`src/rtl/mem_arb_pkg.sv`:
```
// mem_arb_pkg: shared types and constants for the fetch/data memory-port arbiter.
//   arb_state_t  - arbiter FSM state encoding
//   OWN_I/OWN_D  - identifies which requester owns the memory port
//   MAX_WAIT_DEF - default number of lost cycles before fetch is forced through
//   WAIT_CNT_W   - width of the aging counter
package mem_arb_pkg;

    typedef enum logic [1:0] {
        IDLE   = 2'd0,
        BUSY_I = 2'd1,
        BUSY_D = 2'd2
    } arb_state_t;

    localparam logic OWN_I = 1'b0;
    localparam logic OWN_D = 1'b1;

    localparam int MAX_WAIT_DEF = 4;
    localparam int WAIT_CNT_W   = 4;

endpackage

```
`src/rtl/arb_wait_counter.sv`:
```
// arb_wait_counter: saturating aging counter for the fetch requester.
//   clk, reset - clock, asynchronous active-high reset
//   inc_i      - fetch lost this cycle; count up (saturates at max_i)
//   clr_i      - fetch granted; clear (wins over inc_i)
//   max_i      - saturation value
//   sat_o      - count has reached max_i
module arb_wait_counter
    import mem_arb_pkg::*;
(
    input  logic                  clk,
    input  logic                  reset,
    input  logic                  inc_i,
    input  logic                  clr_i,
    input  logic [WAIT_CNT_W-1:0] max_i,
    output logic                  sat_o
);

    logic [WAIT_CNT_W-1:0] cnt_q;
    logic [WAIT_CNT_W-1:0] cnt_d;

    always_comb begin
        cnt_d = cnt_q;
        if (clr_i) begin
            cnt_d = '0;
        end else if (inc_i && (cnt_q < max_i)) begin
            cnt_d = cnt_q + 1'b1;
        end
    end

    always_ff @(posedge clk or posedge reset) begin
        if (reset) begin
            cnt_q <= '0;
        end else begin
            cnt_q <= cnt_d;
        end
    end

    assign sat_o = (cnt_q == max_i);

endmodule

```
`src/rtl/mem_port_arbiter.sv`:
```
// mem_port_arbiter: shares one single-port memory between instruction fetch
// and the data-memory stage. Data wins by default; an aging counter forces a
// fetch through once it has lost MAX_WAIT consecutive cycles.
//   clk, reset                      - clock, asynchronous active-high reset
//   if_req/if_addr                  - fetch request (level) and PC
//   if_done/if_rdata/if_stall       - fetch done pulse, instruction word, stall
//   d_req/d_we/d_addr/d_wdata       - data request (level), store flag, address, byte
//   d_done/d_rdata/d_stall          - data done pulse, load byte, stall
//   mem_req/mem_we/mem_addr/mem_wdata - registered memory command
//   mem_ready/mem_rdata             - memory completion and read data
//
// state  | meaning
// IDLE   | port free; grant an eligible requester this cycle
// BUSY_I | fetch access outstanding, waiting for mem_ready
// BUSY_D | data access outstanding, waiting for mem_ready
module mem_port_arbiter
    import mem_arb_pkg::*;
#(
    parameter int ADDR_W   = 32,
    parameter int IDATA_W  = 32,
    parameter int DDATA_W  = 8,
    parameter int MAX_WAIT = MAX_WAIT_DEF
) (
    input  logic               clk,
    input  logic               reset,

    input  logic               if_req,
    input  logic [ADDR_W-1:0]  if_addr,
    output logic               if_done,
    output logic [IDATA_W-1:0] if_rdata,
    output logic               if_stall,

    input  logic               d_req,
    input  logic               d_we,
    input  logic [ADDR_W-1:0]  d_addr,
    input  logic [DDATA_W-1:0] d_wdata,
    output logic               d_done,
    output logic [DDATA_W-1:0] d_rdata,
    output logic               d_stall,

    output logic               mem_req,
    output logic               mem_we,
    output logic [ADDR_W-1:0]  mem_addr,
    output logic [IDATA_W-1:0] mem_wdata,
    input  logic               mem_ready,
    input  logic [IDATA_W-1:0] mem_rdata
);

    localparam int PAD_W = IDATA_W - DDATA_W;

    arb_state_t         state_q, state_d;
    logic               mem_req_q, mem_req_d;
    logic               mem_we_q, mem_we_d;
    logic [ADDR_W-1:0]  mem_addr_q, mem_addr_d;
    logic [IDATA_W-1:0] mem_wdata_q, mem_wdata_d;
    logic               if_done_q, if_done_d;
    logic               d_done_q, d_done_d;
    logic [IDATA_W-1:0] if_rdata_q, if_rdata_d;
    logic [DDATA_W-1:0] d_rdata_q, d_rdata_d;

    logic if_elig;
    logic d_elig;
    logic winner;
    logic grant_i;
    logic wait_inc;
    logic wait_sat;

    // A requester in its done cycle still holds req; it must not be granted again.
    assign if_elig = if_req & ~if_done_q;
    assign d_elig  = d_req & ~d_done_q;

    // Fetch ages whenever it wants the port but does not have it or get it.
    assign wait_inc = if_req & (state_q != BUSY_I) & ~grant_i;

    arb_wait_counter u_wait_counter (
        .clk   (clk),
        .reset (reset),
        .inc_i (wait_inc),
        .clr_i (grant_i),
        .max_i (WAIT_CNT_W'(MAX_WAIT)),
        .sat_o (wait_sat)
    );

    always_comb begin
        state_d     = state_q;
        mem_req_d   = mem_req_q;
        mem_we_d    = mem_we_q;
        mem_addr_d  = mem_addr_q;
        mem_wdata_d = mem_wdata_q;
        if_done_d   = 1'b0;
        d_done_d    = 1'b0;
        if_rdata_d  = if_rdata_q;
        d_rdata_d   = d_rdata_q;
        grant_i     = 1'b0;
        winner      = OWN_D;

        case (state_q)
            IDLE: begin
                winner = (if_elig && (!d_elig || wait_sat)) ? OWN_I : OWN_D;
                if (if_elig || d_elig) begin
                    mem_req_d = 1'b1;
                    if (winner == OWN_I) begin
                        grant_i     = 1'b1;
                        state_d     = BUSY_I;
                        mem_we_d    = 1'b0;
                        mem_addr_d  = if_addr;
                        mem_wdata_d = '0;
                    end else begin
                        state_d     = BUSY_D;
                        mem_we_d    = d_we;
                        mem_addr_d  = d_addr;
                        mem_wdata_d = {{PAD_W{1'b0}}, d_wdata};
                    end
                end
            end
            BUSY_I: begin
                if (mem_ready) begin
                    state_d    = IDLE;
                    mem_req_d  = 1'b0;
                    if_done_d  = 1'b1;
                    if_rdata_d = mem_rdata;
                end
            end
            BUSY_D: begin
                if (mem_ready) begin
                    state_d   = IDLE;
                    mem_req_d = 1'b0;
                    d_done_d  = 1'b1;
                    if (!mem_we_q) begin
                        d_rdata_d = mem_rdata[DDATA_W-1:0];
                    end
                end
            end
            default: begin
                state_d   = IDLE;
                mem_req_d = 1'b0;
            end
        endcase
    end

    always_ff @(posedge clk or posedge reset) begin
        if (reset) begin
            state_q     <= IDLE;
            mem_req_q   <= 1'b0;
            mem_we_q    <= 1'b0;
            mem_addr_q  <= '0;
            mem_wdata_q <= '0;
            if_done_q   <= 1'b0;
            d_done_q    <= 1'b0;
            if_rdata_q  <= '0;
            d_rdata_q   <= '0;
        end else begin
            state_q     <= state_d;
            mem_req_q   <= mem_req_d;
            mem_we_q    <= mem_we_d;
            mem_addr_q  <= mem_addr_d;
            mem_wdata_q <= mem_wdata_d;
            if_done_q   <= if_done_d;
            d_done_q    <= d_done_d;
            if_rdata_q  <= if_rdata_d;
            d_rdata_q   <= d_rdata_d;
        end
    end

    assign mem_req   = mem_req_q;
    assign mem_we    = mem_we_q;
    assign mem_addr  = mem_addr_q;
    assign mem_wdata = mem_wdata_q;
    assign if_done   = if_done_q;
    assign d_done    = d_done_q;
    assign if_rdata  = if_rdata_q;
    assign d_rdata   = d_rdata_q;
    assign if_stall  = if_req & ~if_done_q;
    assign d_stall   = d_req & ~d_done_q;

endmodule

```
`config.mk`:
```
export PLATFORM = ihp-sg13g2
export DESIGN_NAME = mem_port_arbiter
export DESIGN_NICKNAME = d
export VERILOG_FILES = /design/src/rtl/mem_arb_pkg.sv /design/src/rtl/arb_wait_counter.sv /design/src/rtl/mem_port_arbiter.sv
export SDC_FILE = /design/constraint.sdc
export NUM_CORES = 1
export LEC_CHECK = 0
export BUFFER_PORTS_ARGS = -buffer_cell sg13g2_buf_4
export CAP_MARGIN = 20
export CORE_AREA = 20 20 143 170
export DETAILED_ROUTE_END_ITERATION = 8
export DIE_AREA = 0 0 163 190
export PLACE_DENSITY = 0.81
export SYNTH_ARGS = -nofsm -noshare
export SYNTH_HDL_FRONTEND = slang
export SYNTH_SLANG_ARGS = --single-unit
```
`constraint.sdc`:
```
create_clock -name clk -period 1.9 [get_ports clk]
set_input_delay 0.095 -clock clk [delete_from_list [all_inputs] [get_ports clk]]
set_output_delay 0.095 -clock clk [all_outputs]
set_load 0.01 [all_outputs]
```
==> results of run 1 <==
## stage by stage
step           util, %  instances  instance area, sq um  hold WS [ns]
2_1_floorplan        -        432                  7962        0.1999
3_3_place_gp     59.93        633                 10540        0.2670
3_5_place_dp     59.93        633                 10540        0.2697
4_1_cts          70.78        725                 12450     0.0004589
5_1_grt          71.06        728                 12490      0.008401
6_report         71.06        728                 12490       0.01932
## power breakdown
| part | internal, mW | switching, mW | total (mW) |
|---|---|---|---|
| registers | 3.80 | 0.352 | 4.15 |
| clock network | 1.27 | 0.586 | 1.85 |
| logic | 1.55 | 1.22 | 2.76 |
| total | 6.62 | 2.15 | 8.77 |
## per-layer routing
| metal | part of all wire (%) | up-vias | global-route usage (%) |
|---|---|---|---|
| Metal2 | 58 | 1812 | 24.90 |
| Metal5 | 0 | - | 0 |
| Metal4 | 1.7 | 0 | 0 |
| Metal1 | - | 2048 | - |
| Metal3 | 41 | 79 | 12.97 |
## final cells by class
class | count | area [sq um] | share of cell area, %
inverters | 39 | 214.1 | 1.714
clock inverters | 6 | 32.66 | 0.2614
repair buffers | 322 | 4409 | 35.29
flip-flops and latches | 90 | 4409 | 35.29
clock buffers | 17 | 749.3 | 5.998
tie cells | 24 | 174.2 | 1.394
multi-input cells | 230 | 2506 | 20.06
## cell families (layout without fill, tap and decap cells)
kind of cell              Yosys count  in the layout  synth area share (%)
and+or+nand+nor                    74             74                 8.242
other                               1             24               0.09312
DFF                                90             90                 56.57
buffers and inverters              88            384                 11.20
AOI/OAI and AO/OA                 115            115                 14.40
muxes                              40             40                 9.312
xor gates and xnor gates            1              1                0.1862
## state kept, by name, indices dropped and copies added (netlist names)
name / cells
state_q: 2
if_rdata: 32
mem_req: 1
if_done: 1
d_rdata: 8
mem_wdata: 8
mem_addr: 32
u_wait_counter.cnt_q: 4
mem_we: 1
d_done: 1
## synthesized netlist by cell type (all sizes together)
master   n  area [sq um]
dfrbpq  90          4409
nor2     6         47.17
mux2    40         725.8
o21ai   43         390.1
tielo    1         7.258
a22oi   32         347.2
a21oi   37         346.6
nand2   22         163.3
or2      1         9.072
buf     49         658.6
nor2b    3         27.22
inv     39         214.1
nor4     1         10.89
a21o     3         38.10
nand3    1         9.072
and2    32         290.3
nor3     4         43.55
nand2b   4         41.73
xnor2    1         14.52
## worst max path at each step
stage / startpoint / end / slack, ns / cells past startpoint
6_report: if_done / mem_addr[9] / 0.58 / 7
5_1_grt: if_done / mem_addr[9] / 0.46 / 7
4_1_cts: if_done / mem_addr[9] / 0.58 / 7
3_5_place_dp: if_done / mem_addr[9] / 0.58 / 7
3_3_place_gp: if_done / mem_addr[16] / 0.66 / 6
2_1_floorplan: reset / d_done / 0.04 / 1
==> impl_metrics.toml, run 1 <==
[logic_synthesis]
yosysSeqAreaShare_pct = 56.57
yosys_warnings = 1
synthCells = 409
synth_cell_types = 28
synthesis.area_sq_um = 7795
synth_seq_cells = 90
avgSynthCellArea_sq_um = 19.06

[floorplan]
core_area_sq_um = 17580
row_count = 38
die-area_sq_um = 30970
n_tap_cell = 0
io_pins = 220
die_x_um = 163
die_y_um = 190
start_util_pct = 44.33

[layout]
diodes = 0
area_delta_synth_final_pct = 60.29
nFillCells = 722
layout-drive-gt1-share_pct = 30.36
layout_common_cells = "buf_4 (195), dfrbpq_1 (90), dlygate4sd3_1 (72)"
final_common_cell = "buf_4"
nets = 834

[clock_network]
cts_hold_buf = 69
postCtsSetupBuffers = 0
cts_tree = "done"
clock_latency_ns = 0.29
htreeDepth = 4
cts.clk_slew.worst_paths_ns = 0.03
ctsResizeCount = 0
cts_buffer_depth = 2
clkSinkCount = 90
cts_buffers = 17
cts_root_buf = "buf_8"

[min_path]
hold_depth = 2
min_to = "if_rdata[10]"
worstHoldStart = "mem_rdata[10]"
hold_class = "in2reg"

[pwr]
power_leakage_nw = 461.6
finalPower_mw = 8.771
peakVddDrop_v = 0.009241
p_per_area_nw_per_um2 = 702.0

[placed_design]
place_ws_ns = 0.5817
gp_congestion = 0.5779
port_buffers = 195
hpwl_mm = 16.55

[sta]
finalWorstSetupSlack_ns = 0.5804
tightestPinTransition_ns = 0.3985
slew_viol_final = 0
fin_setup_tns_ns = 0
fin_crit_ns = 1.320
fmax_mhz = 757.8
slew_headroom_pct = 84.11
hold_violations = 0
rsz0062_at_grt = "no"
fin_skew_ns = 0.003124
drv_fanout = 1
setup_violations = 0
post-route-period-util_pct = 69.45

[routing]
wl_metal3_mm = 8.674
dr_wl_metal4_um = 352
first_pass_iters = 4
routed_wl_mm = 21.30
vias_per_cell = 5.411
wire_per_inst_um = 29.26
wl_metal2_mm = 12.28
drtAntennaViolNets = 0
dr.first_iter.drc_count = 216
post-route-drc-count = 0
vias = 3939

[grt]
grt_usage_pct = 9.133
grt_pass1_wl_mm = 31.29
grt_pass1_vias = 4112
grt_antenna_before_repair = 0
grt_max_degree = 17
grt-ovfl-total = 0

[status]
status = "finished, violations left"
violations = "max-fanout violations"

[flow_run]
cap_violations = 0

[worst_setup_path]
timing.rr.start = "if_done"
crit_arrival_ns = 1.48
slowest_stage = "buf_1"
reg2regPathDepth = 7
cp_cell_sequence = "nand2b_1, inv_2, buf_1, buf_1, and2_1, a21oi_1, a22oi_1"
cp.required_ns = 2.06
r2r-end = "mem_addr[9]"
crit_family = "buffers and inverters"
worstPathMaxFanout = 8
r2r_slack_ns = 0.58
cpMostUsedCell = "buf_1"
worst-path-buf-inv = 3
critPathKind = "reg2reg"
worstSetupStartpointType = "flop"
critPathMaxStageDelay_ns = 0.20
worst_setup_path_end_kind = "flop"
No activity file was read; power rests on OpenSTA's default activity.
==> run 2: changes to the inputs <==
--- a/config.mk
+++ b/config.mk
@@ -5,6 +5,7 @@
 export SDC_FILE = /design/constraint.sdc
 export NUM_CORES = 1
 export LEC_CHECK = 0
+export ABC_AREA = 1
 export BUFFER_PORTS_ARGS = -buffer_cell sg13g2_buf_4
 export CAP_MARGIN = 20
 export CORE_AREA = 20 20 143 170
==> constraint.sdc (replaced) <==
create_clock -name clk -period 1.1 [get_ports clk]
set_input_delay 0.055 -clock clk [delete_from_list [all_inputs] [get_ports clk]]
set_output_delay 0.055 -clock clk [all_outputs]
set_load 0.01 [all_outputs]
==> run 2 against run 1 <==
Effect of this change:
- critical endpoint is now mem_wdata[6]
- worst setup slack lost 0.51 ns
- non-clock buffer count shrank 11
- design area grew 0.23%
- largest cell class unchanged
- core utilization grew 0.17 points
- routed wire length grew 2.6%
- first-iteration DRC count grew 5.1%
- critical path depth grew 1
- the run still ends with max-fanout violations unresolved
- highest routed layer unchanged
- maximum frequency grew 28%
- global-route usage grew 0.40 points
- clock skew grew 0.0013 ns
- die area is the same
- sequential power grew 74%
==> impl_metrics.toml, run 2 <==
[status]
status = "finished, violations left"
violations = "max-fanout violations"

[worst_setup_path]
critPathKind = "reg2reg"
worst_setup_path_end_kind = "flop"
reg2regPathDepth = 8
r2r_slack_ns = 0.07
cp_cell_sequence = "nor2b_2, o21ai_1, buf_2, inv_4, buf_8, buf_2, nand3_1, o21ai_1"
critPathMaxStageDelay_ns = 0.19
worst-path-buf-inv = 4
crit_family = "buffers and inverters"
r2r-end = "mem_wdata[6]"
cp.required_ns = 1.25
slowest_stage = "dfrbpq_1"
crit_arrival_ns = 1.18
worstPathMaxFanout = 8
critPathLaunch = "d_done"
worstSetupStartpointType = "flop"
timing.rr.start = "d_done"

[clock_network]
clkSinkCount = 90
cts_tree = "done"
cts.clk_slew.worst_paths_ns = 0.03
htreeDepth = 4
cts_buffers = 17
cts_root_buf = "buf_8"
clock_latency_ns = 0.29
cts_buffer_depth = 2

[logic_synthesis]
synth_area_leaders = "dfrbpq_1 (57%), nand2_1 (10%), nand3_1 (8.7%)"
yosys_warnings = 1
yosysSeqAreaShare_pct = 56.88
synth_commonest_cells = "nand2_1 (107), dfrbpq_1 (90), inv_1 (86)"
synthesis.area_sq_um = 7751
synthCells = 495
synth_cell_types = 22
avgSynthCellArea_sq_um = 15.66
yosysMostFrequentCell = "nand2_1"
synth_top_area_share_pct = 56.88
synth_seq_cells = 90
synth_top_area_cell = "dfrbpq_1"
synthFlopType = "dfrbpq_1"

[layout]
area_delta_synth_final_pct = 61.56
diodes = 0
ff_latch_area_sq_um = 4411
nFillCells = 740
nets = 909
multiInputGateArea_sq_um = 2437
layout_common_cells = "buf_4 (197), nand2_1 (107), inv_1 (91)"
layout-drive-gt1-share_pct = 31.88
finalNonFillerCells = 803
final_common_cell = "buf_4"

[floorplan]
die-area_sq_um = 30970
core_area_sq_um = 17580
die_x_um = 163
row_count = 38
io_pins = 220
die_y_um = 190
n_tap_cell = 0
start_util_pct = 44.09

[sta]
fin_crit_ns = 1.027
hold_violations = 0
fin_skew_ns = 0.004379
drv_fanout = 1
slew_viol_final = 0
setup_violations = 0
fmax_mhz = 973.4
hold_slack_ns = 0.01454
finalWorstSetupSlack_ns = 0.07265
post-route-period-util_pct = 93.40
slew_headroom_pct = 90.46
tightestPinTransition_ns = 0.2393

[routing]
vias = 4152
first_pass_iters = 4
drtAntennaViolNets = 0
vias_per_cell = 5.171
post-route-drc-count = 0
dr.first_iter.drc_count = 227
routed_wl_mm = 21.87
wire_per_inst_um = 27.23

[flow_run]
cap_violations = 0

[placed_design]
port_buffers = 195
place_ws_ns = 0.01585
hpwl_mm = 17.00
gp_congestion = 0.5894
dpl.cell_count = 727

[grt]
grt_usage_pct = 9.534
grt_antenna_before_repair = 0
grt_max_degree = 17
grt-ovfl-total = 0
grt_pass1_vias = 4394
grt_pass1_wl_mm = 32.52

[pwr]
finalPower_mw = 15.38
pwr-share-clk_pct = 20.5
seq_power_share_pct = 46.9
p_sw_share_pct = 25.08
pwr-share-comb_pct = 32.6
p_int_mw = 11.52
power_leakage_nw = 450.0
p_per_area_nw_per_um2 = 1228
net-switching-power_mw = 3.857
peakVddDrop_v = 0.02902

[min_path]
hold_class = "in2async"
==> run 2: kinds of logic after synthesis <==
| family | share of synthesized area [%] |
|---|---|
| compound gates | 3.722 |
| simple gates | 22.05 |
| buf+inv | 11.63 |
| other cells | 0.09363 |
| mux | 5.618 |
| flops | 56.88 |
==> run 2: cell type report <==
class | instances | area share (%)
Clock buffer | 17 | 5.984
Clock inverter | 6 | 0.2608
Inverter | 89 | 3.955
Multi-Input combinational cell | 266 | 19.46
Sequential cell | 90 | 35.22
Tie cell | 24 | 1.391
Timing Repair Buffer | 311 | 33.73
==> run 2: worst max-delay path by stage <==
| stage | end | cells after the start | slack, ns |
|---|---|---|---|
| 3_5_place_dp | mem_addr[28] | 6 | 0.02 |
| 6_report | mem_wdata[6] | 8 | 0.07 |
| 3_3_place_gp | mem_addr[19] | 6 | 0.06 |
| 2_1_floorplan | d_done | 1 | 0.05 |
| 4_1_cts | mem_addr[22] | 6 | 0.00009 |
| 5_1_grt | mem_addr[22] | 7 | -0.01 |
==> run 2: power groups by stage <==
stage | logic [mW] | clock network [mW] | registers, mW
after global routing | 5.43 | 3.32 | 7.33
after detailed placement | 4.82 | 0 | 7.21
final | 5.01 | 3.16 | 7.21
after CTS | 4.94 | 3.21 | 7.20
after floorplan | 1.79 | 0 | 7.35
after global placement | 4.65 | 0 | 7.18
==> run 2: metal layers <==
metal,global-route usage [%],routed length (um),vias up
Metal3,15.01,9995,86
Metal4,0.1894,463,0
Metal5,0,0,-
Metal1,-,-,2173
Metal2,23.93,11410,1893
==> run 2: stage by stage <==
step	setup TNS [ns]	area (sq um)	utilization [%]
after floorplan	0	7920	-
after global placement	0	10900	61.99
after detailed placement	0	10900	61.99
after CTS	0	12450	70.82
after global routing	-0.01099	12520	71.23
final	0	12520	71.23
==> run 2: timing repair <==
action,4_1_cts,5_1_grt
cloned,0,0
endpoints found under the hold margin,56,0
gates resized for setup,1,12
pin swaps,0,3
setup endpoints to repair,1,40
setup buffers,0,6
hold buffers,47,0
